### src/rtl/isa_pkg.sv
// ISA definitions for the 4-bit computer's instruction sequencer.
// Holds the opcode map, sequencer state encoding, ALU op codes, instruction
// field positions and the decoded control bundle shared by decoder and sequencer.
package isa_pkg;

   localparam int ISA_WORD_W = 10;
   localparam int ISA_ADDR_W = 4;
   localparam int ISA_DATA_W = 4;

   // Instruction fields: [9:6] opcode, [5] reserved, [4] register select, [3:0] imm/target
   localparam int OPC_MSB    = 9;
   localparam int OPC_LSB    = 6;
   localparam int REGSEL_BIT = 4;
   localparam int IMM_MSB    = 3;
   localparam int IMM_LSB    = 0;

   typedef enum logic [3:0] {
      OP_NOP = 4'h0,
      OP_LDI = 4'h1,
      OP_ADD = 4'h2,
      OP_SUB = 4'h3,
      OP_AND = 4'h4,
      OP_MOV = 4'h5,
      OP_JMP = 4'h6,
      OP_JZ  = 4'h7,
      OP_JC  = 4'h8,
      OP_OUT = 4'h9,
      OP_HLT = 4'hF
   } opcode_t;

   typedef enum logic [1:0] {FETCH, DECODE, EXEC, HALT} seq_state_t;

   typedef enum logic [1:0] {ALU_ADD, ALU_SUB, ALU_AND, ALU_PASS} alu_op_t;

   typedef struct packed {
      logic                  reg_wr;
      logic                  reg_sel;
      logic                  imm_sel;
      logic [ISA_DATA_W-1:0] imm;
      alu_op_t               alu_op;
      logic                  out_en;
      logic                  jmp;
      logic                  jz;
      logic                  jc;
      logic                  hlt;
   } ctrl_bundle_t;

endpackage

### src/rtl/instr_decoder.sv
// Combinational instruction decoder.
// Ports:
//   ir      in   instruction register contents
//   ctrl    out  decoded control bundle (strobe requests are unqualified by state)
//   illegal out  opcode is in the undefined range (A-E); bundle is then a NOP
module instr_decoder
   import isa_pkg::*;
(
   input  logic [ISA_WORD_W-1:0] ir,
   output ctrl_bundle_t          ctrl,
   output logic                  illegal
);

   // Bit 5 is reserved and carries no meaning to the decoder.
   logic unused_rsvd;
   assign unused_rsvd = ir[5];

   always_comb begin
      ctrl     = '0;
      illegal  = 1'b0;
      ctrl.imm = ir[IMM_MSB:IMM_LSB];
      case (opcode_t'(ir[OPC_MSB:OPC_LSB]))
         OP_NOP: ;
         OP_LDI: begin
            ctrl.reg_wr  = 1'b1;
            ctrl.imm_sel = 1'b1;
            ctrl.reg_sel = ir[REGSEL_BIT];
         end
         OP_ADD: begin ctrl.reg_wr = 1'b1; ctrl.alu_op = ALU_ADD;  end
         OP_SUB: begin ctrl.reg_wr = 1'b1; ctrl.alu_op = ALU_SUB;  end
         OP_AND: begin ctrl.reg_wr = 1'b1; ctrl.alu_op = ALU_AND;  end
         OP_MOV: begin ctrl.reg_wr = 1'b1; ctrl.alu_op = ALU_PASS; end // B -> A
         OP_JMP: ctrl.jmp    = 1'b1;
         OP_JZ:  ctrl.jz     = 1'b1;
         OP_JC:  ctrl.jc     = 1'b1;
         OP_OUT: ctrl.out_en = 1'b1;
         OP_HLT: ctrl.hlt    = 1'b1;
         default: illegal    = 1'b1;
      endcase
   end

endmodule

### src/rtl/instr_sequencer.sv
// Fetch/decode/execute sequencer for the 4-bit computer.
// Each instruction takes FETCH -> DECODE -> EXEC (3 cycles); HLT parks in HALT.
// Ports:
//   clk, rst_n            clock, async active-low reset
//   run                   sequence when 1, stall at FETCH when 0
//   prog                  instruction word at the current PC
//   zeroFlag, carryFlag   ALU flags, sampled during EXEC for JZ/JC
//   pcInc, pcLoad         PC requests (one-cycle, EXEC only, mutually exclusive)
//   pcLoadVal, immVal     jump target / immediate (held between instructions)
//   regWrEn, regSel, immSel, aluOp   register-file write control
//   outEn                 latch A into output port
//   halted, illegalOp     status (illegalOp sticky until reset)
module instr_sequencer
   import isa_pkg::*;
#(
   parameter int WORD_W = 10,
   parameter int ADDR_W = 4,
   parameter int DATA_W = 4
) (
   input  logic              clk,
   input  logic              rst_n,
   input  logic              run,
   input  logic [WORD_W-1:0] prog,
   input  logic              zeroFlag,
   input  logic              carryFlag,
   output logic              pcInc,
   output logic              pcLoad,
   output logic [ADDR_W-1:0] pcLoadVal,
   output logic              regWrEn,
   output logic              regSel,
   output logic              immSel,
   output logic [DATA_W-1:0] immVal,
   output logic [1:0]        aluOp,
   output logic              outEn,
   output logic              halted,
   output logic              illegalOp
);

   seq_state_t   state, nxt;
   logic [ISA_WORD_W-1:0] ir;
   ctrl_bundle_t dec, ctrl_q;
   logic         dec_ill, ill_cur, ill_q;
   logic         taken;

   instr_decoder u_dec (
      .ir      (ir),
      .ctrl    (dec),
      .illegal (dec_ill)
   );

   always_ff @(posedge clk or negedge rst_n) begin
      if (!rst_n) begin
         state   <= FETCH;
         ir      <= '0;
         ctrl_q  <= '0;
         ill_cur <= 1'b0;
         ill_q   <= 1'b0;
      end else begin
         state <= nxt;
         if (state == FETCH && run) ir <= prog;
         if (state == DECODE) begin
            ctrl_q  <= dec;
            ill_cur <= dec_ill;
         end
         if (state == EXEC && ill_cur) ill_q <= 1'b1;
      end
   end

   // Branch condition uses the flags as seen during EXEC, not at decode time.
   assign taken = ctrl_q.jmp | (ctrl_q.jz & zeroFlag) | (ctrl_q.jc & carryFlag);

   always_comb begin
      nxt     = state;
      pcInc   = 1'b0;
      pcLoad  = 1'b0;
      regWrEn = 1'b0;
      outEn   = 1'b0;
      case (state)
         FETCH:  if (run) nxt = DECODE;
         DECODE: nxt = EXEC;
         EXEC: begin
            nxt     = ctrl_q.hlt ? HALT : FETCH;
            pcLoad  = taken;
            pcInc   = ~taken & ~ctrl_q.hlt;
            regWrEn = ctrl_q.reg_wr;
            outEn   = ctrl_q.out_en;
         end
         HALT:   nxt = HALT;
         default: nxt = FETCH;
      endcase
   end

   // Operand/select outputs come straight from the registered bundle so they
   // stay stable outside EXEC and clear on reset.
   assign pcLoadVal = ctrl_q.imm[ADDR_W-1:0];
   assign immVal    = ctrl_q.imm[DATA_W-1:0];
   assign regSel    = ctrl_q.reg_sel;
   assign immSel    = ctrl_q.imm_sel;
   assign aluOp     = ctrl_q.alu_op;
   assign halted    = (state == HALT);
   // Flag rises during the EXEC of the offending op, then the sticky bit holds it.
   assign illegalOp = ill_q | (state == EXEC && ill_cur);

endmodule
### config.mk
export PLATFORM = ihp-sg13g2
export DESIGN_NAME = instr_sequencer
export DESIGN_NICKNAME = d
export VERILOG_FILES = /design/src/rtl/isa_pkg.sv /design/src/rtl/instr_decoder.sv /design/src/rtl/instr_sequencer.sv
export SDC_FILE = /design/constraint.sdc
export NUM_CORES = 1
export LEC_CHECK = 0
export BUFFER_PORTS_ARGS = -buffer_cell sg13g2_buf_2
export CORE_MARGIN = 22
export CORE_UTILIZATION = 30
export DETAILED_ROUTE_END_ITERATION = 12
export SYNTH_ARGS = -nofsm -noshare
export SYNTH_HDL_FRONTEND = slang
export SYNTH_HIERARCHICAL = 1
export SYNTH_SLANG_ARGS = --single-unit
### constraint.sdc
create_clock -name clk -period 0.8 [get_ports clk]
set_input_delay 0.16 -clock clk [delete_from_list [all_inputs] [get_ports clk]]
set_output_delay 0.16 -clock clk [all_outputs]
set_load 0.05 [all_outputs]
==> results.json, run 1 <==
{
  "ios": 33,
  "antenna_found_initial": 0,
  "fmaxAchievable_mhz": 1020,
  "whs_ns": 0.145,
  "rsz0062_at_grt": "true",
  "worst_setup_path_end_kind": "output port",
  "crit_arrival_ns": 0.82,
  "cp.required_ns": 0.64,
  "drive_gt1_share_pct": 41.3,
  "worstPathMaxFanout": 2,
  "status": "complete, but fails checks",
  "grt_overflow": 0,
  "taps": 0,
  "area_growth_pct": 19.7,
  "finalCritPeriodShare_pct": 123,
  "clock-sinks": 27,
  "port_buffers": 31,
  "dr.pass1.iters": 4,
  "gp_congestion": 0.496,
  "synth.cell_area_mm2": 0.00243,
  "p_comb_share_pct": 43.3,
  "start_kind": "register",
  "avgViaCountPerCell": 5.37,
  "yosys_warnings": 4,
  "p_sw_share_pct": 30.9,
  "start_util_pct": 31.1,
  "r2r_cells": 4,
  "finalNonFillerCells": 155,
  "grt_pass1_wl_mm": 6.34,
  "die-area_mm2": 0.0179,
  "place_hpwl_mm": 3.18,
  "cts.path.max_buffers": 2,
  "clock_latency_ns": 0.20,
  "endpoint": "pcInc",
  "die_x_um": 134,
  "cellLeakagePower_nw": 323,
  "setup_viol": 30,
  "synth.avg_cell_area_um2": 22.5,
  "critPathLaunch": "ctrl_q[1]$_DFFE_PN0P_",
  "r2r_slack_ns": -0.08,
  "slowest_delay_ns": 0.19,
  "root_buffer": "buf_4",
  "clock-skew-final_ns": 0.00262,
  "dp_cells": 142,
  "drcViolationCount": 0,
  "core_mm2": 0.00780,
  "switchingPower_mw": 1.93,
  "fillCellCount": 500,
  "cts_tree": "built",
  "wl_per_cell_um": 26.4,
  "grt_usage_pct": 3.32,
  "grt_pass1_vias": 949,
  "rows": 23,
  "rr_endpoint": "immVal[0]$_DFFE_PN0P_",
  "n_antenna_cell": 0,
  "drtIter0Drc": 55,
  "clkTransAtPathRegs_ns": 0.05,
  "cp_top_family": "flip-flops",
  "ctsHtreeMaxLevel": 2,
  "p_clk_share_pct": 8.4,
  "fp.dieH_um": 134,
  "cts_made_buffers": 5,
  "maxCapViolations": 0,
  "ctsHoldBuffers": 0,
  "synth_nets": 123,
  "internal_power_mw": 4.32,
  "hp-class": "input pin to register",
  "peakVddDrop_mv": 10.3,
  "relSlewSlack_pct": 90.9,
  "final_hold_viol_count": 0,
  "violations": "setup timing",
  "r2r-start": "state[0]$_DFFE_PN0P_",
  "drt.antenna.violating_nets": 0,
  "fin_crit_ns": 0.984,
  "vias": 832,
  "cp_slowest_cell": "dfrbpq_1",
  "grt_start_max_net_pins": 9,
  "wl_mm": 4.09,
  "tightest_slew_ns": 0.229,
  "fin_nets": 171,
  "multi_input_area_um2": 827,
  "regArea_mm2": 0.00133,
  "critPathBufInv": 2,
  "powerDensity_mw_per_mm2": 2150,
  "drv_fanout": 0,
  "path_class": "register to output port",
  "drv_slew": 0,
  "crit_chain": "a221oi_1, inv_1, nor3_2, buf_8",
  "pwr-share-seq_pct": 48.3,
  "cp_num_cells": 4,
  "synth_cells": 108,
  "layout_setup_ws_ns": -0.184
}
-- routing by layer --
metal / GRT usage, % / part of all wire (%) / vias up / wire [um]
Metal1: - / - / 472 / -
Metal2: 8.44 / 54 / 358 / 2200
Metal3: 5.25 / 46 / 2 / 1880
Metal4: 0 / 0.24 / 0 / 10
Metal5: 0 / 0 / - / 0
-- layout by cell type (no fill, tap or decap), drive strengths merged --
cell type	count
a21oi	1
and2	4
dfrbpq	27
a221oi	1
mux2	24
nand2b	3
nor3	8
o21ai	2
inv	6
nor2	4
nand2	2
buf	65
xnor2	1
a21o	3
nor2b	2
nor4	2
-- power groups by stage --
| stage | Clock [mW] | Combinational (mW) | Sequential (mW) |
|---|---|---|---|
| floorplan | 0 | 2.05 | 3.03 |
| global route | 0.571 | 2.88 | 3.08 |
| global placement | 0 | 2.37 | 3.03 |
| detailed placement | 0 | 2.42 | 3.05 |
| CTS | 0.529 | 2.74 | 3.03 |
| finish | 0.523 | 2.70 | 3.02 |
-- final cells by class --
type	instances	share of cell area (%)
flip-flops and latches	27	45.7
repair buffers	60	22.2
clock inverters	1	0.187
inverters	5	0.937
multi-input cells	57	28.5
clock buffers	5	2.50
-- flip-flops by register name (all words and copies together), names as in the netlist --
signal   flops
ir           9
ctrl_q       6
immVal       4
aluOp        2
state        2
ill_cur      1
ill_q        1
immSel       1
regSel       1
-- through the flow --
| stage | setup TNS, ns | worst slack, ns | instance area (um^2) | util (%) | total power, mW |
|---|---|---|---|---|---|
| floorplan | -0.0457 | -0.0290 | 2440 | - | 5.08 |
| global route | -3.18 | -0.257 | 2900 | 37.2 | 6.53 |
| detailed placement | -1.16 | -0.0817 | 2650 | 34.0 | 5.47 |
| finish | -1.93 | -0.184 | 2900 | 37.2 | 6.24 |
| global placement | -0.590 | -0.0540 | 2650 | 34.0 | 5.40 |
| CTS | -2.21 | -0.201 | 2900 | 37.2 | 6.29 |
-- timing repair --
item | in CTS | in global routing
pin swaps | 4 | 0
setup buffers | 7 | 0
hold endpoints to repair | 0 | 0
setup endpoints to repair | 28 | 30
gates resized for setup | 19 | 1
-- worst min-delay path by stage --
stage / cells past startpoint / end / start
floorplan: 0 / aluOp[0]$_DFFE_PN0P_ / rst_n
global route: 2 / ir[8]$_DFFE_PN0P_ / prog[8]
CTS: 2 / ir[6]$_DFFE_PN0P_ / prog[6]
finish: 2 / ir[6]$_DFFE_PN0P_ / prog[6]
global placement: 1 / ill_q$_DFFE_PN0P_ / ill_q$_DFFE_PN0P_
detailed placement: 1 / ill_q$_DFFE_PN0P_ / ill_q$_DFFE_PN0P_
Power figures use the tool's default switching activity.
==> inputs of run 2 (changes only) <==
--- a/config.mk
+++ b/config.mk
@@ -7,8 +7,9 @@
 export LEC_CHECK = 0
 export BUFFER_PORTS_ARGS = -buffer_cell sg13g2_buf_2
 export CORE_MARGIN = 22
-export CORE_UTILIZATION = 30
+export CORE_UTILIZATION = 49
 export DETAILED_ROUTE_END_ITERATION = 12
+export PLACE_DENSITY = 0.77
 export SYNTH_ARGS = -nofsm -noshare
 export SYNTH_HDL_FRONTEND = slang
 export SYNTH_HIERARCHICAL = 1
==> results.json, run 2 (synthesis gave the netlist of run 1 again) <==
{
  "status": "complete, but fails checks",
  "hp-class": "input pin to register",
  "cp_num_cells": 4,
  "regMostFlops": "ir",
  "antenna_found_initial": 0,
  "fmaxAchievable_mhz": 1010,
  "violations": "setup timing",
  "p_clk_share_pct": 8.0,
  "finalPower_mw": 6.34,
  "port_buffers": 31,
  "cts_made_buffers": 5,
  "cp.required_ns": 0.64,
  "hp-start": "prog[8]",
  "powerDensity_mw_per_mm2": 2150,
  "cp_slowest_cell": "dfrbpq_1",
  "rsz0062_at_grt": "true",
  "ctsHoldBuffers": 0,
  "drv_slew": 0,
  "gp_congestion": 0.479,
  "fin_crit_ns": 0.995,
  "layout_commonest_cell": "buf_2",
  "regArea_mm2": 0.00133,
  "peakVddDrop_mv": 20.6,
  "cts_tree": "built",
  "root_buffer": "buf_4",
  "fin_nets": 167,
  "final_cell_mix": "28 x buf_2, 25 x dfrbpq_1, 19 x mux2_1",
  "path_class": "register to output port",
  "avgViaCountPerCell": 5.62,
  "area_growth_pct": 21.5,
  "finalCritPeriodShare_pct": 124,
  "grt_pass1_wl_mm": 6.18,
  "n_antenna_cell": 0,
  "cp_top_family": "buffers and inverters",
  "drv_fanout": 0,
  "ios": 33,
  "drt.antenna.violating_nets": 0,
  "cts.path.max_buffers": 2,
  "fin_setup_tns_ns": -2.79,
  "taps": 0,
  "place_hpwl_mm": 3.06,
  "rows": 18,
  "start_util_pct": 50.9,
  "worstPathMaxFanout": 2,
  "ctsHtreeMaxLevel": 2,
  "min_to": "ir[8]$_DFFE_PN0P_",
  "relSlewSlack_pct": 91.4,
  "r2r_cells": 4,
  "crit_chain": "a221oi_1, inv_1, nor3_2, buf_8",
  "die_x_um": 114,
  "grt_usage_pct": 4.56,
  "holdPathStages": 2,
  "clock-sinks": 27,
  "tightest_slew_ns": 0.215,
  "clock-skew-final_ns": 0.00261,
  "rr_endpoint": "ir[6]$_DFFE_PN0P_",
  "final_core_util_pct": 61.9,
  "wl_metal3_mm": 1.55,
  "p_comb_share_pct": 43.7,
  "clock_latency_ns": 0.19,
  "p_sw_share_pct": 30.5,
  "metal2Wirelength_mm": 2.37,
  "vias": 848,
  "pwr-share-seq_pct": 48.4,
  "cellLeakagePower_nw": 137,
  "fillCellCount": 244,
  "wl_per_cell_um": 26.1,
  "layout_setup_ws_ns": -0.195,
  "dr.pass1.iters": 4,
  "die-area_mm2": 0.0131,
  "internal_power_mw": 4.41,
  "r2r_slack_ns": -0.10,
  "drcViolationCount": 0,
  "clkTransAtPathRegs_ns": 0.05,
  "core_mm2": 0.00477,
  "switchingPower_mw": 1.94,
  "drive_gt1_share_pct": 44.4,
  "critPathBufInv": 2,
  "grt_overflow": 0,
  "setup_viol": 29,
  "multi_input_area_um2": 833,
  "grt_start_max_net_pins": 9,
  "largest_reg_flops": 9,
  "start_kind": "register",
  "drtIter0Drc": 30,
  "r2r-start": "state[0]$_DFFE_PN0P_",
  "worst_setup_path_end_kind": "output port",
  "crit_arrival_ns": 0.83,
  "grt_pass1_vias": 890,
  "fp.dieH_um": 114,
  "slowest_delay_ns": 0.18,
  "wl_mm": 3.94,
  "metal4_length_um": 24,
  "maxCapViolations": 0,
  "final_hold_viol_count": 0
}
[run 2: per-stage QoR]
step / std cells / hold slack (ns) / setup WS (ns) / area, um^2
finish: 151 / 0.154 / -0.195 / 2950
global placement: 140 / 0.271 / -0.0586 / 2620
floorplan: 108 / 0.257 / -0.0290 / 2440
global route: 151 / 0.136 / -0.314 / 2950
detailed placement: 140 / 0.278 / -0.0852 / 2620
CTS: 150 / 0.147 / -0.232 / 2900
[run 2: how the worst max path moves through the flow]
stage | from | endpoint | slack, ns
detailed placement | carryFlag | pcInc | -0.09
floorplan | state[1]$_DFFE_PN0P_ | pcLoad | -0.03
finish | ctrl_q[1]$_DFFE_PN0P_ | pcInc | -0.19
global placement | carryFlag | pcInc | -0.06
global route | ctrl_q[1]$_DFFE_PN0P_ | pcInc | -0.31
CTS | ctrl_q[1]$_DFFE_PN0P_ | pcInc | -0.23
[run 2: cell type report]
cell class / count / share of cell area [%]
flip-flops and latches: 27 / 45.0
multi-input cells: 57 / 28.2
repair buffers: 56 / 23.2
clock buffers: 5 / 2.46
inverters: 5 / 0.923
clock inverters: 1 / 0.185
[run 2: power groups by stage]
stage / Combinational (mW) / Sequential, mW / Clock (mW)
global placement: 2.26 / 3.05 / 0
CTS: 2.71 / 3.06 / 0.520
floorplan: 2.05 / 3.03 / 0
detailed placement: 2.30 / 3.09 / 0
global route: 2.93 / 3.13 / 0.573
finish: 2.77 / 3.07 / 0.505
[run 2: per-layer routing]
metal	GRT usage, %	share of wire [%]	up-vias
Metal5	0	0	-
Metal4	0	0.61	0
Metal3	6.53	39	4
Metal2	12.5	60	384
Metal1	-	-	460
[run 2: worst register-to-register path, stage delays in order (launching register included)]
cell,delay [ns]
dfrbpq_2,0.21
buf_8,0.08
nor3_2,0.20
buf_8,0.14
mux2_1,0.15
[run 2: repair_timing]
| action | in CTS | in global routing |
|---|---|---|
| resized for setup | 24 | 5 |
| setup buffers | 4 | 1 |
| pin swaps | 4 | 1 |
| endpoints found under the setup margin | 30 | 30 |
==> inputs of run 3 (changes only) <==
--- a/config.mk
+++ b/config.mk
@@ -9,7 +9,8 @@
 export CORE_MARGIN = 22
 export CORE_UTILIZATION = 49
 export DETAILED_ROUTE_END_ITERATION = 12
-export PLACE_DENSITY = 0.77
+export PLACE_DENSITY = 0.76
+export REMOVE_ABC_BUFFERS = 1
 export SYNTH_ARGS = -nofsm -noshare
 export SYNTH_HDL_FRONTEND = slang
 export SYNTH_HIERARCHICAL = 1
==> results.json, run 3 (synthesis gave the netlist of run 1 again) <==
{
  "status": "complete, but fails checks",
  "violations": "setup timing",
  "dp_cells": 138,
  "placed_cell_area_mm2": 0.00263,
  "finalPower_mw": 6.28,
  "cts_made_buffers": 5,
  "fmaxAchievable_mhz": 957,
  "hp-start": "prog[3]",
  "rsz0062_at_grt": "true",
  "largest_reg_flops": 9,
  "path_class": "register to output port",
  "wl_mm": 3.99,
  "relSlewSlack_pct": 93.5,
  "grt_pass1_vias": 915,
  "clock-skew-final_ns": 0.00324,
  "tightest_slew_ns": 0.162,
  "cellLeakagePower_nw": 138,
  "grt_pass1_wl_mm": 6.00,
  "fin_crit_ns": 1.04,
  "die_x_um": 114,
  "cts.path.max_buffers": 2,
  "drv_fanout": 0,
  "worst_setup_path_end_kind": "output port",
  "cp_slowest_cell": "dfrbpq_2",
  "die-area_mm2": 0.0131,
  "fin_area_mm2": 0.00292,
  "grt_usage_pct": 4.51,
  "hp-class": "input pin to register",
  "avgViaCountPerCell": 5.56,
  "wl_per_cell_um": 26.4,
  "r2r_cells": 7,
  "grt_start_max_net_pins": 9,
  "clock_latency_ns": 0.20,
  "drive_gt1_share_pct": 44.4,
  "layout_commonest_cell": "buf_2",
  "antenna_found_initial": 0,
  "finalCritPeriodShare_pct": 131,
  "core_mm2": 0.00477,
  "n_antenna_cell": 0,
  "fin_setup_tns_ns": -4.45,
  "worstPathMaxFanout": 2,
  "drtIter0Drc": 42,
  "setup_viol": 31,
  "drv_slew": 0,
  "final_cell_mix": "31 x buf_2, 24 x dfrbpq_1, 19 x mux2_1",
  "drcViolationCount": 0,
  "cp.required_ns": 0.64,
  "r2r_slack_ns": -0.18,
  "regMostFlops": "ir",
  "maxCapViolations": 0,
  "gp_congestion": 0.533,
  "area_growth_pct": 20.3,
  "root_buffer": "buf_4",
  "finalNonFillerCells": 151,
  "fp.dieH_um": 114,
  "clkTransAtPathRegs_ns": 0.05,
  "layout_setup_ws_ns": -0.245,
  "powerDensity_mw_per_mm2": 2150,
  "crit_arrival_ns": 0.88,
  "start_util_pct": 50.9,
  "start_kind": "register",
  "whs_ns": 0.145,
  "taps": 0,
  "place_hpwl_mm": 2.95,
  "final_hold_viol_count": 0,
  "grt_overflow": 0,
  "fillCellCount": 249,
  "dr.pass1.iters": 4,
  "clock-sinks": 27,
  "peakVddDrop_mv": 23.6,
  "drt.antenna.violating_nets": 0,
  "vias": 840,
  "port_buffers": 31,
  "ctsHtreeMaxLevel": 2,
  "critPathLaunch": "ctrl_q[1]$_DFFE_PN0P_",
  "cts_tree": "built",
  "holdPathStages": 2,
  "fin_nets": 167,
  "rows": 18,
  "ios": 33,
  "crit_chain": "a221oi_1, inv_1, nor3_2, buf_8",
  "slowest_delay_ns": 0.19,
  "r2r-start": "state[1]$_DFFE_PN0P_"
}
## run 3: cell count changes in the layout (fill, tap and decap cells not counted)
cell,change
dfrbpq_2,+1
buf_8,-2
dfrbpq_1,-1
nor2_1,+1
a21o_1,+1
buf_2,+3
nor2_2,-1
a21o_2,-1
buf_1,-1
## run 3: where the power goes
group / switching, mW / total (mW) / internal (mW)
clock network: 0.285 / 0.520 / 0.235
logic: 1.31 / 2.72 / 1.40
registers: 0.320 / 3.04 / 2.72
total: 1.92 / 6.28 / 4.36
## run 3: critical path, delay by kind of cell (launching register included)
family,cells,cell delay (ns)
AOI/OAI and AO/OA,1,0.17
buffers and inverters,2,0.21
DFF,1,0.19
and+or+nand+nor,1,0.12
## run 3: path summary, 6_finish.rpt
check	end
worst max-delay path	pcInc
worst max register to register	immVal[1]$_DFFE_PN0P_
worst min-delay path	ir[3]$_DFFE_PN0P_
min in group asynchronous	immVal[2]$_DFFE_PN0P_
worst min register to register	ill_q$_DFFE_PN0P_
max in group asynchronous	ill_cur$_DFFE_PN0P_
## run 3: repair_timing
item                                    in CTS  in global routing
setup buffers                                6                  1
hold buffers                                 0                  0
cloned                                       0                  0
endpoints found under the setup margin      23                 31
resized for setup                           18                  7
pin swaps                                    6                  1
## run 3: layout make-up
class	instances	area [um^2]	area share, %
flip-flops and latches	27	1330	45.5
multi-input cells	57	827	28.3
clock inverters	1	5.44	0.186
inverters	5	27.2	0.932
repair buffers	56	659	22.6
clock buffers	5	72.6	2.49
## run 3: layer usage
layer,GRT usage [%],vias up,routed length [um]
Metal3,7.38,4,1880
Metal1,-,461,-
Metal2,11.1,375,2090
Metal4,0,0,18
Metal5,0,-,0
## run 3: per-stage QoR
stage | util (%) | setup slack [ns]
floorplan | - | -0.224
global placement | 55.2 | -0.0674
detailed placement | 55.2 | -0.0723
CTS | 59.9 | -0.222
global route | 61.2 | -0.368
finish | 61.2 | -0.245
